**config.mk**
```make
export PLATFORM = asap7
export DESIGN_NAME = apb_regfile_param
export DESIGN_NICKNAME = d
export VERILOG_FILES = /design/src/rtl/apb_regfile_param.sv
export SDC_FILE = /design/constraint.sdc
export NUM_CORES = 1
export LEC_CHECK = 0
export BUFFER_PORTS_ARGS = -buffer_cell BUFx2_ASAP7_75t_R
export CAP_MARGIN = 10
export CELL_PAD_IN_SITES_DETAIL_PLACEMENT = 0
export CELL_PAD_IN_SITES_GLOBAL_PLACEMENT = 1
export CORE_MARGIN = 1.5
export CORE_UTILIZATION = 43
export CORNER = WC
export DETAILED_ROUTE_END_ITERATION = 6
export PLACE_DENSITY = 0.85
export SYNTH_ARGS = -nofsm -noshare
export SYNTH_HDL_FRONTEND = slang
export SYNTH_SLANG_ARGS = --single-unit
```
**constraint.sdc**
```tcl
# times in ps, capacitances in fF
create_clock -name pclk -period 428 [get_ports pclk]
set_input_delay 21.4 -clock pclk [delete_from_list [all_inputs] [get_ports pclk]]
set_output_delay 21.4 -clock pclk [all_outputs]
set_load 2 [all_outputs]
```
**src/rtl/apb_regfile_param.sv**
```systemverilog
// APB slave register file: CTRL lock register plus NUM_REGS data registers with wait states and error response.
// Optional byte-lane strobes are enabled by defining APB_REGFILE_PSTRB_EN.
module apb_regfile_param #(
   parameter int                           NUM_REGS    = 4,
   parameter int                           DATA_W      = 32,
   parameter int                           ADDR_W      = 32,
   parameter int                           WAIT_CYCLES = 0,
   parameter logic [NUM_REGS*DATA_W-1:0]   RESET_VALS  = {32'h0000_FFFF, 32'hA5A5_0000,
                                                          32'h1234_9876, 32'h5A5A_0000},
   parameter logic [NUM_REGS-1:0]          RO_MASK     = 4'b0001
) (
   input  logic                pclk,
   input  logic                preset,
   input  logic [ADDR_W-1:0]   paddr,
   input  logic [DATA_W-1:0]   pwdata,
`ifdef APB_REGFILE_PSTRB_EN
   input  logic [DATA_W/8-1:0] pstrb,
`endif
   input  logic                psel,
   input  logic                penable,
   input  logic                pwrite,
   output logic                pready,
   output logic [DATA_W-1:0]   prdata,
   output logic                pslverr
);

   localparam logic [1:0] ST_IDLE = 2'd0;
   localparam logic [1:0] ST_WAIT = 2'd1;
   localparam logic [1:0] ST_DONE = 2'd2;

   localparam int                CTRL_RD_W = (NUM_REGS < DATA_W) ? NUM_REGS : DATA_W;
   localparam logic [ADDR_W-1:0] MAX_ADDR  = ADDR_W'(4 * NUM_REGS);
   // The IDLE cycle already counts as one access cycle, so WAIT holds one cycle fewer than WAIT_CYCLES+1.
   localparam logic [3:0]        WAIT_INIT = (WAIT_CYCLES == 0) ? 4'd0 : 4'(WAIT_CYCLES - 1);

   logic [1:0]        state_q, state_d;
   logic [3:0]        cnt_q, cnt_d;
   logic              pready_q, pready_d;
   logic [DATA_W-1:0] prdata_q, prdata_d;
   logic              pslverr_q, pslverr_d;
   logic [NUM_REGS-1:0] ctrl_q, ctrl_d;
   logic [DATA_W-1:0] regs_q [NUM_REGS];
   logic [DATA_W-1:0] regs_d [NUM_REGS];

   logic              wr_pend_q, wr_pend_d;
   logic              wr_ctrl_q, wr_ctrl_d;
   logic [3:0]        wr_idx_q, wr_idx_d;
   logic [DATA_W-1:0] wr_data_q, wr_data_d;
   logic [DATA_W-1:0] wr_mask_q, wr_mask_d;

   logic              addr_ok;
   logic              is_ctrl;
   logic              locked;
   logic              acc_err;
   logic              respond;
   logic [3:0]        reg_idx;
   logic [DATA_W-1:0] rd_word;
   logic [DATA_W-1:0] wr_mask;

   function automatic logic [DATA_W-1:0] merge_bits(input logic [DATA_W-1:0] old_v,
                                                    input logic [DATA_W-1:0] new_v,
                                                    input logic [DATA_W-1:0] mask);
      merge_bits = (old_v & ~mask) | (new_v & mask);
   endfunction

`ifdef APB_REGFILE_PSTRB_EN
   function automatic logic [DATA_W-1:0] lane_mask(input logic [DATA_W/8-1:0] strb);
      for (int k = 0; k < DATA_W; k++) begin
         lane_mask[k] = strb[k/8];
      end
   endfunction

   assign wr_mask = lane_mask(pstrb);
`else
   assign wr_mask = '1;
`endif

   assign addr_ok = (paddr[1:0] == 2'b00) && (paddr <= MAX_ADDR);
   assign is_ctrl = (paddr[ADDR_W-1:2] == '0);
   assign reg_idx = 4'(paddr[6:2] - 5'd1);

   always_comb begin
      rd_word = '0;
      locked  = 1'b0;
      if (is_ctrl) begin
         for (int b = 0; b < CTRL_RD_W; b++) begin
            rd_word[b] = ctrl_q[b];
         end
      end else begin
         for (int i = 0; i < NUM_REGS; i++) begin
            if (reg_idx == 4'(i)) begin
               rd_word = regs_q[i];
               locked  = RO_MASK[i] | ctrl_q[i];
            end
         end
      end
   end

   // CTRL is never locked; only data registers honour RO_MASK and the lock bits.
   assign acc_err = !addr_ok || (pwrite && !is_ctrl && locked);

   always_comb begin
      state_d   = state_q;
      cnt_d     = cnt_q;
      pready_d  = 1'b0;
      prdata_d  = '0;
      pslverr_d = 1'b0;
      ctrl_d    = ctrl_q;
      regs_d    = regs_q;
      wr_pend_d = 1'b0;
      wr_ctrl_d = wr_ctrl_q;
      wr_idx_d  = wr_idx_q;
      wr_data_d = wr_data_q;
      wr_mask_d = wr_mask_q;
      respond   = 1'b0;

      case (state_q)
         ST_IDLE: begin
            if (psel && penable) begin
               if (WAIT_CYCLES == 0) begin
                  respond = 1'b1;
                  state_d = ST_DONE;
               end else begin
                  cnt_d   = WAIT_INIT;
                  state_d = ST_WAIT;
               end
            end
         end
         ST_WAIT: begin
            if (!psel) begin
               cnt_d   = '0;
               state_d = ST_IDLE;
            end else if (cnt_q == 4'd0) begin
               respond = 1'b1;
               state_d = ST_DONE;
            end else begin
               cnt_d = cnt_q - 4'd1;
            end
         end
         ST_DONE: begin
            state_d = ST_IDLE;
            if (wr_pend_q) begin
               if (wr_ctrl_q) begin
                  for (int b = 0; b < CTRL_RD_W; b++) begin
                     if (wr_mask_q[b]) ctrl_d[b] = wr_data_q[b];
                  end
               end else begin
                  for (int i = 0; i < NUM_REGS; i++) begin
                     if (wr_idx_q == 4'(i)) regs_d[i] = merge_bits(regs_q[i], wr_data_q, wr_mask_q);
                  end
               end
            end
         end
         default: state_d = ST_IDLE;
      endcase

      // The response and the pending write are both captured from the bus at the same edge.
      if (respond) begin
         pready_d  = 1'b1;
         pslverr_d = acc_err;
         prdata_d  = (!pwrite && !acc_err) ? rd_word : '0;
         wr_pend_d = pwrite && !acc_err;
         wr_ctrl_d = is_ctrl;
         wr_idx_d  = reg_idx;
         wr_data_d = pwdata;
         wr_mask_d = wr_mask;
      end
   end

   always_ff @(posedge pclk) begin
      if (preset) begin
         state_q   <= ST_IDLE;
         cnt_q     <= '0;
         pready_q  <= 1'b0;
         prdata_q  <= '0;
         pslverr_q <= 1'b0;
         ctrl_q    <= '0;
         wr_pend_q <= 1'b0;
         for (int i = 0; i < NUM_REGS; i++) begin
            regs_q[i] <= RESET_VALS[i*DATA_W +: DATA_W];
         end
      end else begin
         state_q   <= state_d;
         cnt_q     <= cnt_d;
         pready_q  <= pready_d;
         prdata_q  <= prdata_d;
         pslverr_q <= pslverr_d;
         ctrl_q    <= ctrl_d;
         wr_pend_q <= wr_pend_d;
         regs_q    <= regs_d;
      end
   end

   // Write payload needs no reset: it is only consumed when wr_pend_q is set.
   always_ff @(posedge pclk) begin
      wr_ctrl_q <= wr_ctrl_d;
      wr_idx_q  <= wr_idx_d;
      wr_data_q <= wr_data_d;
      wr_mask_q <= wr_mask_d;
   end

   assign pready  = pready_q;
   assign prdata  = prdata_q;
   assign pslverr = pslverr_q;

endmodule

```
**asap7_excerpts/config.mk**
```make
# Excerpt of asap7/config.mk
# The design's config.mk overrides what is set with ?=.
export DONT_USE_CELLS          = *x1p*_ASAP7* *xp*_ASAP7*
export DONT_USE_CELLS          += SDF* ICG*
export IO_PLACER_H             ?= M4
export IO_PLACER_V             ?= M5
export MIN_ROUTING_LAYER       ?= M2
export MIN_CLK_ROUTING_LAYER   ?= M4
export MAX_ROUTING_LAYER       ?= M7
```
**asap7_excerpts/tech.lef**
```lef
# Excerpt of asap7/lef/asap7_tech_1x_201209.lef
LAYER M2
  TYPE ROUTING ;
  DIRECTION HORIZONTAL ;
  WIDTH 0.018 ;
  PITCH 0.045 0.036 ;
END M2
LAYER M3
  TYPE ROUTING ;
  DIRECTION VERTICAL ;
  PITCH 0.036 ;
  WIDTH 0.018 ;
END M3
LAYER M4
  TYPE ROUTING ;
  DIRECTION HORIZONTAL ;
  PITCH 0.048 ;
  WIDTH 0.024 ;
END M4
LAYER M5
  TYPE ROUTING ;
  DIRECTION VERTICAL ;
  PITCH 0.048 ;
  WIDTH 0.024 ;
END M5
LAYER M6
  TYPE ROUTING ;
  DIRECTION HORIZONTAL ;
  PITCH 0.064 ;
  WIDTH 0.032 ;
END M6
LAYER M7
  TYPE ROUTING ;
  DIRECTION VERTICAL ;
  PITCH 0.064 ;
  WIDTH 0.032 ;
  TYPE ROUTING ;
  DIRECTION VERTICAL ;
END M7
# Excerpt of asap7/lef/asap7sc7p5t_28_R_1x_220121a.lef
SITE asap7sc7p5t
  CLASS CORE ;
  SIZE 0.054 BY 0.270 ;
END asap7sc7p5t
```
**asap7_excerpts/setRC.tcl**
```tcl
# Excerpt of asap7/setRC.tcl
# kohm/um and fF/um, for estimates until the routed wires are extracted.
set_layer_rc -layer M2 -resistance 4.62311E-02 -capacitance 1.84542E-01
set_layer_rc -layer M3 -resistance 3.63251E-02 -capacitance 1.53955E-01
set_layer_rc -layer M4 -resistance 2.03083E-02 -capacitance 1.89434E-01
set_layer_rc -layer M5 -resistance 1.93005E-02 -capacitance 1.71593E-01
set_layer_rc -layer M6 -resistance 1.18619E-02 -capacitance 1.76146E-01
set_layer_rc -layer M7 -resistance 1.25311E-02 -capacitance 1.47030E-01
set_wire_rc -signal -resistance 3.23151E-02 -capacitance 1.73323E-01
set_wire_rc -clock -resistance 5.13971E-02 -capacitance 1.44549E-01
```
**asap7_excerpts/cells.lib**
```liberty
/* An excerpt, not the whole library; the values are those that the flow read. Cells: for some kinds
   of gate, the type with the most instances after synthesis of the first run. Some cells of the
   worst setup path after layout of the first run are included. Some of that path's arcs have their
   delay table, in full. Further tables are examples, with their first few index points only. All
   files have the units and conditions of the first. Other cells, attributes and tables are omitted.
   */
/* asap7/lib/NLDM/asap7sc7p5t_INVBUF_RVT_SS_nldm_220122.lib.gz */
library (asap7sc7p5t_INVBUF_RVT_SS_nldm_211120) {
  delay_model : table_lookup;
  capacitive_load_unit (1,ff);
  leakage_power_unit : "1pW";
  time_unit : "1ps";
  voltage_unit : "1V";
  nom_temperature : 100;
  nom_voltage : 0.63;
  operating_conditions (PVT_0P63V_100C) {
    process : 1;
    temperature : 100;
    voltage : 0.63;
  }
  lu_table_template (delay_template_7x7_x1) {
    variable_1 : input_net_transition;
    variable_2 : total_output_net_capacitance;
  }
  power_lut_template (power_template_7x7_x1) {
    variable_1 : input_transition_time;
    variable_2 : total_output_net_capacitance;
  }
  cell (BUFx2_ASAP7_75t_R) {
    area : 0.0729;
    leakage_power () {
      value : 1885.9;
    }
    pin (Y) {
      direction : output;
      function : "A";
      max_capacitance : 92.16;
      internal_power () {
        related_pin : "A";
        rise_power (power_template_7x7_x1) {
          index_1 ("5, 10");
          index_2 ("1.44, 2.88");
          values ( \
            "0.136934, 0.143171", \
            "0.135041, 0.141069" \
          );
        }
      }
    }
    pin (A) {
      direction : input;
      capacitance : 0.5065;
    }
  }
  cell (INVx1_ASAP7_75t_R) {
    area : 0.04374;
    leakage_power () {
      value : 707.158;
    }
    pin (Y) {
      direction : output;
      function : "!A";
      max_capacitance : 46.08;
      timing () {
        related_pin : "A";
        timing_sense : negative_unate;
        timing_type : combinational;
        cell_fall (delay_template_7x7_x1) {
          index_1 ("5, 10, 20, 40, 80, 160, 320");
          index_2 ("0.72, 1.44, 2.88, 5.76, 11.52, 23.04, 46.08");
          values ( \
            "8.10077, 11.6397, 18.61, 32.5206, 60.4052, 116.053, 227.272", \
            "10.0385, 13.475, 20.5114, 34.4091, 62.2385, 117.783, 229.035", \
            "13.3213, 17.2632, 24.2587, 38.2193, 66.037, 121.527, 232.688", \
            "17.9629, 23.5335, 31.9242, 45.8725, 73.6283, 129.002, 240.03", \
            "24.2246, 32.2549, 44.0278, 61.344, 89.3587, 144.255, 254.776", \
            "32.7812, 43.8698, 60.0924, 84.6722, 119.795, 176.055, 286.655", \
            "43.8774, 59.4999, 82.2933, 116.631, 166.354, 236.966, 349.355" \
          );
        }
      }
    }
    pin (A) {
      direction : input;
      capacitance : 0.578766;
    }
  }
}
/* asap7/lib/NLDM/asap7sc7p5t_SEQ_RVT_SS_nldm_220123.lib */
library (asap7sc7p5t_SEQ_RVT_SS_nldm_220123) {
  power_lut_template (passive_power_template_7x1) {
    variable_1 : input_transition_time;
  }
  cell (DFFHQNx1_ASAP7_75t_R) {
    area : 0.2916;
    leakage_power () {
      value : 3148.24;
    }
    pin (QN) {
      direction : output;
      function : "IQN";
      max_capacitance : 46.08;
    }
    pin (CLK) {
      direction : input;
      capacitance : 0.446638;
      internal_power () {
        when : "(!D * !QN)";
        fall_power (passive_power_template_7x1) {
          index_1 ("5, 10");
          values ( \
            "0.451302, 0.449199" \
          );
        }
      }
    }
    pin (D) {
      direction : input;
      capacitance : 0.524726;
    }
    ff (IQN,IQNN) {
      clocked_on : "CLK";
      next_state : "!D";
    }
  }
}
/* asap7/lib/NLDM/asap7sc7p5t_SIMPLE_RVT_SS_nldm_211120.lib.gz */
library (asap7sc7p5t_SIMPLE_RVT_SS_nldm_211120) {
  lu_table_template (delay_template_7x7_x1) {
    variable_1 : input_net_transition;
    variable_2 : total_output_net_capacitance;
  }
  cell (AND2x2_ASAP7_75t_R) {
    area : 0.08748;
    pin (Y) {
      direction : output;
      function : "(A * B)";
      max_capacitance : 92.16;
      timing () {
        related_pin : "B";
        timing_sense : positive_unate;
        timing_type : combinational;
        cell_fall (delay_template_7x7_x1) {
          index_1 ("5, 10, 20, 40, 80, 160, 320");
          index_2 ("1.44, 2.88, 5.76, 11.52, 23.04, 46.08, 92.16");
          values ( \
            "28.4799, 33.1928, 41.1152, 55.6228, 83.7529, 139.663, 251.243", \
            "30.1334, 34.8366, 42.7967, 57.3146, 85.4659, 141.352, 252.937", \
            "33.7086, 38.4094, 46.3877, 60.9097, 89.1309, 145.002, 256.54", \
            "40.9098, 45.5245, 53.4123, 67.8477, 96.0312, 151.862, 263.44", \
            "52.0512, 57.0897, 65.2995, 79.9126, 107.983, 163.351, 274.894", \
            "67.3305, 72.7524, 81.4372, 96.4364, 124.595, 180.207, 290.629", \
            "87.5312, 93.6967, 103.125, 118.586, 147.11, 203.057, 314.595" \
          );
        }
      }
    }
    pin (A) {
      direction : input;
      capacitance : 0.447496;
    }
    pin (B) {
      direction : input;
      capacitance : 0.490388;
    }
  }
  cell (NAND2x1_ASAP7_75t_R) {
    area : 0.08748;
    leakage_power () {
      value : 1019.9;
    }
    pin (Y) {
      direction : output;
      function : "(!A) + (!B)";
      max_capacitance : 46.08;
    }
    pin (A) {
      direction : input;
      capacitance : 0.924899;
    }
    pin (B) {
      direction : input;
      capacitance : 0.924444;
    }
  }
  cell (OR3x1_ASAP7_75t_R) {
    area : 0.08748;
    pin (Y) {
      direction : output;
      function : "(A) + (B) + (C)";
      max_capacitance : 46.08;
      timing () {
        related_pin : "C";
        timing_sense : positive_unate;
        timing_type : combinational;
        cell_fall (delay_template_7x7_x1) {
          index_1 ("5, 10, 20, 40, 80, 160, 320");
          index_2 ("0.72, 1.44, 2.88, 5.76, 11.52, 23.04, 46.08");
          values ( \
            "43.1336, 48.6578, 57.6897, 73.1781, 101.795, 157.706, 269.092", \
            "44.2832, 49.8127, 58.8612, 74.3498, 102.966, 158.86, 270.26", \
            "46.2898, 51.8108, 60.8392, 76.32, 104.954, 160.882, 272.265", \
            "49.9615, 55.4759, 64.4735, 79.9924, 108.598, 164.506, 275.89", \
            "55.8616, 61.5917, 70.8082, 86.4769, 115.17, 171.063, 282.463", \
            "63.9555, 70.0792, 79.7669, 95.8531, 124.937, 181.136, 292.48", \
            "75.9836, 82.5547, 92.858, 109.67, 139.301, 195.703, 307.468" \
          );
        }
      }
    }
    pin (A) {
      direction : input;
      capacitance : 0.549179;
    }
    pin (B) {
      direction : input;
      capacitance : 0.510903;
    }
    pin (C) {
      direction : input;
      capacitance : 0.511424;
    }
  }
}
```
* Use of the excerpt's cells after synthesis of the first run
** Instances and area
- DFFHQNx1 :: number 205, area 59.778 um^2
- BUFx2 :: number 112, area 8.165 um^2
- NAND2x1 :: number 85, area 7.436 um^2
- INVx1 :: number 72, area 3.149 um^2
- OR3x1 :: number 55, area 4.811 um^2
- AND2x2 :: number 20, area 1.750 um^2
- types not in the excerpt (21) :: number 393, area 44.338 um^2
- all cells :: number 942, area 129.427 um^2

* Slew, load and delay along the final worst setup path of the first run
Loads are pin plus wire capacitance. Wire resistance can move a delay away from a plain table lookup.
** Launch
- Kind :: register to register
- Launch clock arrival :: 140.9 ps
** Arcs
- DFFHQNx1 :: arc CLK to QN, edge in and out rise to rise, input wire delay 0.0 ps, slew at the input 23.0 ps, load capacitance 1.22 fF, arc delay 80.7 ps, output arrival 221.6 ps
- INVx1 :: arc A to Y, edge in and out rise to fall, input wire delay 0.1 ps, slew at the input 35.3 ps, load capacitance 0.74 fF, arc delay 17.0 ps, output arrival 238.7 ps
- OR5x1 :: arc E to Y, edge in and out fall to fall, input wire delay 0.1 ps, slew at the input 16.7 ps, load capacitance 2.83 fF, arc delay 90.7 ps, output arrival 329.5 ps
- OR3x1 :: arc C to Y, edge in and out fall to fall, input wire delay 0.4 ps, slew at the input 49.4 ps, load capacitance 2.91 fF, arc delay 66.0 ps, output arrival 396.0 ps
- BUFx2 :: arc A to Y, edge in and out fall to fall, input wire delay 0.3 ps, slew at the input 41.7 ps, load capacitance 8.53 fF, arc delay 58.0 ps, output arrival 454.3 ps
- AND2x2 :: arc B to Y, edge in and out fall to fall, input wire delay 3.6 ps, slew at the input 54.7 ps, load capacitance 0.88 fF, arc delay 43.1 ps, output arrival 501.0 ps
- AOI211x1 :: arc B to Y, edge in and out fall to rise, input wire delay 0.1 ps, slew at the input 13.6 ps, load capacitance 0.58 fF, arc delay 19.9 ps, output arrival 521.1 ps
** End of the path
- Arrival time :: 521.1 ps
- Data required time :: 539.2 ps
- Setup slack :: 18.1 ps

==> reports/metrics.csv, run 1 <==
stage,metric,value,unit
route,Pre-Repair DR Iteration Count,6,
placed_design,cell total after placement,1097,
global_routing,grt M4 use,2.258,%
clocking,PostCTS Resize Cnt,0,
timing,RSZ-0062 raised after global routing,false,
worst_setup_path,Critical path origin,wr_idx_q[2],
yosys,Yosys warning total,1,
route,Post-DRT Antenna Nets,0,
worst_setup_path,crit-path max cell delay,91,ps
clocking,CTS tree,built,
timing,max-slew violations,0,
placed_design,PortBufs,102,
timing,Final Hold Viols,0,
outcome,status,completed,
worst_hold_path,min-delay worst type,in2reg,
global_routing,GRT M3 Usage,14.75,%
route,DRC,0,
finish,Layout Nets,1219,
worst_setup_path,Setup CP Type,reg2reg,
worst_setup_path,CP Launch Type,flip-flop,
global_routing,gr busiest metal,M2,
power,Pleak,2004,nW
placed_design,post-place setup slack,-6.619,ps
timing,final setup TNS,0,ps
placed_design,GP Congestion,0.5542,
yosys,Mapped Avg Cell Area,0.1374,sq um
yosys,Syn Nets,1011,
power,Sw Pwr,215.5,uW
finish,Layout area overhead,19.52,%
global_routing,M2 Usage GRT,18.80,%
yosys,Yosys reg bits,205,
route,post-DR wirelength/cell,2.059,um
global_routing,largest net degree at the start of global routing,90,
floorplanning,Die H,20.35,um
timing,final hold slack,7.764,ps
worst_setup_path,worst path arrival time,521,ps
run,max-cap violation count,0,
route,DR WL M3,1.215,mm
timing,Slew HR,26.79,%
global_routing,first-pass GRT wire length,4.207,mm
floorplanning,core area,294.9,sq um
worst_setup_path,Max Fanout on Critical Path,8,
power,Power per Cell Area,6447,nW/um^2
route,total number of vias,9069,
worst_setup_path,CP Data Required Time,539,ps
route,WL final,2.667,mm
clocking,clock slew at reported path FFs,23,ps
global_routing,number of global-route vias before repair,8555,
timing,clock skew,10.95,ps
worst_setup_path,crit path cell chain,INVx1 > OR5x1 > OR3x1 > BUFx2 > AND2x2 > AOI211x1,
worst_setup_path,slowest cell on the critical path,OR5x1,
yosys,"Seq/Total Area, Yosys",46.19,%
global_routing,GR Overflow Total,0,
timing,minimum clock period,409.9,ps
power,share of total power in combinational logic,9.2,%
timing,Finish-stage setup viols,0,
route,1st-iter DRT viols,216,
timing,Setup WS post-layout,18.08,ps
power,sequential power share,48.2,%
route,M2 WL,1.093,mm
route,WL M4,287,um
worst_hold_path,worst min-delay path startpoint,psel,
power,clock share of power,42.6,%
clocking,worst-skew pair later-pin latency,141,ps
clocking,clock tree buffer depth,3,
timing,worst-margin pin slew,234.3,ps
worst_setup_path,r2r startpoint,wr_idx_q[2],
timing,Final period util,95.78,%
floorplanning,Starting Density,43.90,%
floorplanning,# rows,63,
yosys,"Cell Area, Synth",129.4,sq um
power,Sw Share,21.61,%
floorplanning,Top Ports,103,
clocking,htree depth,1,
worst_setup_path,crit end category,flip-flop,
yosys,Yosys cell types,27,
clocking,CTS Buf Count,26,
route,Via density,7.003,
power,Peak VDD IR,2719,uV
clocking,CTS Root Cell,BUFx4,
finish,fraction of layout cells with a size suffix above 1,43.71,%
global_routing,All-Layer GR Usage,7.655,%
power,Pint,779.8,uW
yosys,Post-Syn Instances,942,
floorplanning,die width,20.35,um
finish,antenna cells,0,
power,power after layout,997.3,uW
placed_design,Detailed Place HPWL,1.646,mm
timing,Fmax achieved,2439,MHz
clocking,sinks on the clock net,205,
floorplanning,die area,414.1,sq um
finish,Layout Cells excl Fill,1295,
==> layout make-up <==
cell class,count,area (sq um)
Inverter,72,3.178
Clock buffer,47,7.684
Tap cell,126,3.674
Fill cell,1450,140.2
Sequential cell,205,59.78
Timing Repair Buffer,295,22.72
Multi-Input combinational cell,550,57.66
==> sequential cells by signal, indices dropped and copies added, names as in the netlist <==
register and flops:
ctrl_q 4, prdata 32, pready 1, pslverr 1, regs_q 128, state_q 1
wr_ctrl_q 1, wr_data_q 32, wr_idx_q 4, wr_pend_q 1
==> metal layers <==
layer  share of wire, %  vias to the layer above
M7                    0                        -
M6                    0                        0
M5                  2.6                        0
M4                   11                       74
M3                   46                      512
M2                   41                     4876
M1                    -                     3607
==> cell usage in the layout (no fill, tap or decap), types with 7 or more instances in the layout <==
cell / instances
BUFx3: 7
AO21x1: 54
OR3x1: 55
AND2x2: 20
OA211x2: 40
DFFHQNx1: 205
OR2x2: 21
BUFx2: 274
NOR2x2: 20
BUFx6f: 14
OA22x2: 32
BUFx10: 7
BUFx4f: 10
INVx1: 71
BUFx8: 24
NAND2x1: 85
OAI22x1: 8
OR4x1: 10
OA222x2: 28
NOR2x1: 56
OAI21x1: 45
AND3x1: 54
==> synthesized netlist by cell type, drive strengths merged <==
cell / count / share of area (%)
DFFHQN: 205 / 46
BUF: 115 / 6.8
NAND2: 85 / 5.7
NOR2: 76 / 6.0
INV: 72 / 2.4
OR3: 55 / 3.7
AND3: 54 / 3.6
AO21: 54 / 3.6
OAI21: 45 / 4.1
OA211: 40 / 3.6
OA22: 32 / 3.6
OA222: 28 / 3.8
OR2: 21 / 1.4
AND2: 20 / 1.4
OR4: 10 / 0.79
OAI22: 8 / 0.90
OA21: 6 / 0.47
AOI211: 5 / 0.68
OR5: 3 / 0.27
AND4: 2 / 0.16
AOI21: 2 / 0.18
NAND3: 2 / 0.25
AOI22: 1 / 0.11
XNOR2: 1 / 0.12
==> per-stage QoR <==
step | instance area [sq um] | util, %
floorplan | 129.5 | -
global placement | 136.0 | 46.13
detailed placement | 136.0 | 46.13
CTS | 154.7 | 52.46
global route | 154.7 | 52.46
finish | 154.7 | 52.46
==> power by group through the flow <==
stage | Combinational, mW | Clock (mW) | Sequential [mW]
after detailed placement | 0.0686 | 0 | 0.495
after CTS | 0.0916 | 0.428 | 0.480
after global placement | 0.0683 | 0 | 0.495
after global routing | 0.0969 | 0.443 | 0.481
final | 0.0922 | 0.425 | 0.480
after floorplan | 0.0535 | 0 | 0.493
==> what timing repair did <==
item                      4_1_cts  5_1_grt
hold endpoints to repair       66        0
hold buffers                  151        0
setup buffers                   0        0
==> worst max-delay path: cells and delay by family, from the launching register on <==
kind | cells | cell delay, ps
buf+inv | 2 | 75
flops | 1 | 81
compound gates | 1 | 20
simple gates | 3 | 200
==> final timing paths <==
check	to	slack [ps]	cells after the start
worst min-delay path	wr_ctrl_q	8	5
worst max register to register	regs_q[57]	18	6
worst min register to register	regs_q[125]	92	2
worst max-delay path	regs_q[57]	18	6
==> cells by family after synthesis <==
logic type | synth area share [%]
buf+inv | 9.260
compound gates | 21.04
simple gates | 23.39
xor+xnor | 0.1239
flops | 46.19
(Power assumes the default switching activity.)
==> inputs of run 2 (changes only) <==
--- a/config.mk
+++ b/config.mk
@@ -10,10 +10,11 @@
 export CELL_PAD_IN_SITES_DETAIL_PLACEMENT = 0
 export CELL_PAD_IN_SITES_GLOBAL_PLACEMENT = 1
 export CORE_MARGIN = 1.5
-export CORE_UTILIZATION = 43
+export CORE_UTILIZATION = 40
 export CORNER = WC
 export DETAILED_ROUTE_END_ITERATION = 6
-export PLACE_DENSITY = 0.85
+export PLACE_DENSITY = 0.8
+export RECOVER_POWER = 50
 export SYNTH_ARGS = -nofsm -noshare
 export SYNTH_HDL_FRONTEND = slang
 export SYNTH_SLANG_ARGS = --single-unit
==> run 2 against run 1 <==
Compared with the run above:
- combinational power shrank 3.8%
- sequential share of layout area is 0.60 points higher
- final area down 1.5%
- global-route usage fell by 0.13 points
- utilization down 4.8 points
==> reports/metrics.csv, run 2 (synthesis results as in run 1) <==
stage,metric,value,unit
outcome,status,completed,
clocking,clock tree buffer depth,3,
floorplanning,die area,440.5,sq um
timing,Final Hold Viols,0,
global_routing,All-Layer GR Usage,7.523,%
finish,Finished Core Util,47.69,%
floorplanning,# rows,66,
timing,Slew HR,33.79,%
finish,fraction of layout cells with a size suffix above 1,42.56,%
finish,Layout area overhead,17.71,%
timing,Finish-stage setup viols,0,
clocking,CTS Root Cell,BUFx4,
clocking,Post-CTS Setup Bufs,0,
placed_design,post-place setup slack,-5.093,ps
floorplanning,core area,319.5,sq um
global_routing,largest net degree at the start of global routing,79,
floorplanning,Starting Density,40.51,%
timing,Fmax achieved,2441,MHz
route,WL final,2.748,mm
finish,register area,59.78,sq um
route,Post-DRT Antenna Nets,0,
placed_design,GP Congestion,0.5352,
route,1st-iter DRT viols,212,
timing,worst-margin pin slew,211.9,ps
finish,most frequent cells in the layout,"279 x BUFx2, 205 x DFFHQNx1, 85 x NAND2x1, 71 x INVx1, 66 x NOR2x1",
floorplanning,Top Ports,103,
clocking,htree depth,1,
finish,antenna cells,0,
finish,"commonest non-fill, non-tap cell in the layout",BUFx2,
worst_setup_path,CP Data Required Time,556,ps
route,post-DR wirelength/cell,2.122,um
timing,minimum clock period,409.7,ps
route,total number of vias,9032,
clocking,CTS Buf Count,26,
worst_hold_path,Hold Crit Depth,6,
run,max-cap violation count,0,
timing,Final period util,95.73,%
worst_setup_path,Setup CP Type,reg2reg,
timing,final hold slack,6.881,ps
worst_setup_path,crit end category,flip-flop,
timing,clock skew,10.30,ps
global_routing,number of global-route vias before repair,8496,
timing,max-slew violations,0,
global_routing,GR Overflow Total,0,
route,DRC,0,
global_routing,first-pass GRT wire length,4.337,mm
timing,Setup WS post-layout,18.27,ps
route,Via density,6.975,
worst_hold_path,min-delay worst type,in2reg,
timing,RSZ-0062 raised after global routing,false,
power,Peak VDD IR,2165,uV
worst_setup_path,reg2reg path depth,6,
power,Power per Cell Area,6050,nW/um^2
worst_setup_path,Max Fanout on Critical Path,33,
worst_setup_path,CP Launch Type,flip-flop,
route,Pre-Repair DR Iteration Count,3,
worst_setup_path,worst path arrival time,538,ps
clocking,clock slew at reported path FFs,23,ps
finish,multi-input logic area,57.08,sq um
clocking,worst-skew pair later-pin latency,139,ps
floorplanning,die width,20.99,um
floorplanning,Die H,20.99,um
power,power after layout,921.6,uW
placed_design,PortBufs,102,
placed_design,Detailed Place HPWL,1.702,mm
power,Pleak,1946,nW
clocking,sinks on the clock net,205,
finish,Layout Nets,1215,
finish,Top reg by flops,regs_q,
clocking,CTS tree,built,
finish,Filler Cells Inserted,1629,
finish,Largest register FFs,128,
timing,final setup TNS,0,ps
## run 2: power breakdown
part           leakage [nW]  switching, mW  internal, mW
Clock                   108          0.152         0.200
Combinational          1270         0.0399        0.0475
Sequential              570         0.0156         0.465
## run 2: stage by stage
step	std cells	area [sq um]
floorplan	942	129.5
global placement	1102	136.1
detailed placement	1102	136.1
CTS	1295	153.0
global route	1295	152.3
finish	1295	152.3
## run 2: critical path: stages (launching register included)
cell	delay, ps
DFFHQNx1	108
BUFx2	45
AND3x1	52
BUFx4f	73
NOR2x1	34
AO21x1	37
BUFx2	29
## run 2: worst paths after layout
check	slack (ps)	endpoint	start
max reg2reg	18	wr_data_q[13]	state_q[1]
min reg2reg	93	regs_q[119]	regs_q[119]
min	7	wr_idx_q[0]	paddr[2]
max	18	wr_data_q[13]	state_q[1]
## run 2: layer usage
metal,GRT usage [%],up-vias,wire length (um)
M7,0,-,0
M6,0,0,0
M5,1.395,0,67
M4,1.946,72,264
M3,14.63,480,1256
M2,18.67,4883,1159
M1,-,3597,-
## run 2: area by class of cell
class	count	area share, %
sequential	205	39.24
multi-input combinational	550	37.47
timing repair buffer	291	14.66
clock buffer	45	4.020
tap	132	2.527
inverter	72	2.086
## run 2: what timing repair did
item                       4_1_cts  5_1_grt
resized for setup                0        2
hold endpoints to repair        51        0
hold buffers                   148        0
setup endpoints to repair        0        5
==> inputs of run 3 (changes only) <==
--- a/config.mk
+++ b/config.mk
@@ -14,7 +14,7 @@
 export CORNER = WC
 export DETAILED_ROUTE_END_ITERATION = 6
 export PLACE_DENSITY = 0.8
-export RECOVER_POWER = 50
+export RECOVER_POWER = 100
 export SYNTH_ARGS = -nofsm -noshare
 export SYNTH_HDL_FRONTEND = slang
 export SYNTH_SLANG_ARGS = --single-unit
==> constraint.sdc (replaced) <==
# times in ps, capacitances in fF
create_clock -name pclk -period 360 [get_ports pclk]
set_input_delay 18 -clock pclk [delete_from_list [all_inputs] [get_ports pclk]]
set_output_delay 18 -clock pclk [all_outputs]
set_load 2 [all_outputs]
==> run 3 against run 2 <==
Compared with the run above:
- the flow now finishes with violations (negative setup slack)
- total power grew 20%
- clock-buffer cell count down 4
- non-clock buffer count rose by 36
- die area unchanged
- final area up 5.2%
- utilization up 2.5 points
- fmax increased by 4.2%
- routed wire length is 7.3% higher
- critical path depth is 1 higher
- sequential power grew 19%
- cell count increased by 2.5%
- critical path type unchanged
- critical endpoint is now regs_q[46]
==> reports/metrics.csv, run 3 (synthesis results as in run 1) <==
stage,metric,value,unit
worst_hold_path,min-delay worst type,in2reg,
timing,Fmax achieved,2543,MHz
route,total number of vias,9332,
finish,Largest register FFs,128,
timing,Finish-stage setup viols,171,
global_routing,GRT M3 Usage,15.16,%
timing,RSZ-0062 raised after global routing,true,
timing,minimum clock period,393.3,ps
timing,Slew HR,39.92,%
global_routing,M2 Usage GRT,18.82,%
placed_design,Detailed Place HPWL,1.793,mm
timing,final setup TNS,-3616,ps
global_routing,GR Overflow Total,0,
worst_setup_path,CP Data Required Time,488,ps
outcome,status,finished with violations,
finish,register area,59.78,sq um
clocking,clock slew at reported path FFs,23,ps
finish,Layout area overhead,23.81,%
power,Peak VDD IR,2769,uV
finish,fraction of layout cells with a size suffix above 1,46.69,%
route,Pre-Repair DR Iteration Count,3,
finish,Final Instance Area,160.2,sq um
placed_design,GP Congestion,0.5405,
floorplanning,Die H,20.99,um
finish,most frequent cells in the layout,"267 x BUFx2, 205 x DFFHQNx1, 74 x NAND2x1, 71 x INVx1, 55 x NOR2x1",
timing,Final period util,109.2,%
timing,Setup WS post-layout,-33.29,ps
finish,Layout Nets,1251,
worst_setup_path,Setup CP Type,reg2reg,
floorplanning,core area,319.5,sq um
global_routing,grt M4 use,1.964,%
finish,multi-input logic area,59.03,sq um
finish,Top reg by flops,regs_q,
timing,Final Hold Viols,0,
clocking,sinks on the clock net,205,
clocking,CTS tree,built,
placed_design,PortBufs,102,
global_routing,largest net degree at the start of global routing,90,
floorplanning,die area,440.5,sq um
run,max-cap violation count,0,
clocking,worst-skew pair later-pin latency,141,ps
worst_setup_path,CP Launch Type,flip-flop,
power,Pleak,2201,nW
worst_setup_path,crit-path max cell delay,91,ps
timing,max-slew violations,0,
finish,Filler Cells Inserted,1632,
route,DRC,0,
global_routing,gr busiest metal,M2,
global_routing,number of global-route vias before repair,8703,
worst_setup_path,Max Fanout on Critical Path,10,
floorplanning,die width,20.99,um
route,post-DR wirelength/cell,2.222,um
floorplanning,Top Ports,103,
route,Post-DRT Antenna Nets,0,
clocking,htree depth,1,
worst_setup_path,crit path cell chain,BUFx3 > NOR2x2 > AND4x2 > AND3x4 > BUFx12f > NAND2x1 > OA211x2,
timing,worst-margin pin slew,192.3,ps
power,power after layout,1.102,mW
route,1st-iter DRT viols,206,
timing,final hold slack,0.9648,ps
global_routing,first-pass GRT wire length,4.418,mm
finish,"commonest non-fill, non-tap cell in the layout",BUFx2,
placed_design,post-place setup slack,-51.18,ps
worst_setup_path,slowest cell on the critical path,DFFHQNx1,
worst_setup_path,Top delay family on crit path,simple AND/OR/NAND/NOR gates,
route,Via density,7.032,
route,WL final,2.949,mm
clocking,CTS Buf Count,26,
worst_setup_path,worst path arrival time,521,ps
clocking,CTS Root Cell,BUFx4,
power,Power per Cell Area,6879,nW/um^2
global_routing,All-Layer GR Usage,7.731,%
floorplanning,Starting Density,40.51,%
timing,clock skew,11.16,ps
worst_setup_path,crit end category,flip-flop,
placed_design,Placed Instance Area,139.4,sq um
clocking,clock tree buffer depth,3,
outcome,failing checks,negative setup slack,
finish,antenna cells,0,
floorplanning,# rows,66,
worst_setup_path,Crit path buffers/inverters,2,
[run 3: power by group]
| part | switching [mW] | internal [mW] | leakage, nW |
|---|---|---|---|
| Clock | 0.181 | 0.244 | 111 |
| Combinational | 0.0496 | 0.0557 | 1520 |
| Sequential | 0.0175 | 0.552 | 570 |
[run 3: path summary, 6_finish.rpt]
kind	startpoint	depth (start not counted)	to	slack [ps]
worst max-delay path	wr_pend_q	7	regs_q[46]	-33
worst min-delay path	psel	5	wr_data_q[6]	1
worst max register to register	wr_pend_q	7	regs_q[46]	-33
worst min register to register	regs_q[122]	2	regs_q[122]	93
[run 3: worst reg2reg max path, stage by stage (launching register included)]
cell and delay [ps]:
DFFHQNx1 91, BUFx3 42, NOR2x2 16, AND4x2 64
AND3x4 62, BUFx12f 38, NAND2x1 16, OA211x2 53
[run 3: per-layer routing]
| metal | part of all wire (%) | vias up | wire (um) |
|---|---|---|---|
| M3 | 46 | 492 | 1369 |
| M2 | 41 | 5073 | 1214 |
| M1 | - | 3665 | - |
| M4 | 9.1 | 102 | 267 |
| M7 | 0 | - | 0 |
| M6 | 0 | 0 | 0 |
| M5 | 3.3 | 0 | 97 |
[run 3: final cells by class]
type                    count  share of cell area (%)
clock buffers              41                   3.803
inverters                  72                   1.983
multi-input cells         550                   36.84
flip-flops and latches    205                   37.30
well taps                 132                   2.402
repair buffers            327                   17.67
[run 3: timing repair]
item,4_1_cts,5_1_grt
endpoints found under the setup margin,157,188
pin swaps,40,21
setup buffers,2,7
hold endpoints to repair,74,0
hold buffers,140,0
cloned,6,5
resized for setup,29,44
[run 3: per-stage QoR]
stage / util (%) / cells
after detailed placement: 43.65 / 1126
after CTS: 49.32 / 1315
final: 50.16 / 1327
after floorplan: - / 942
after global routing: 50.16 / 1327
after global placement: 43.65 / 1126
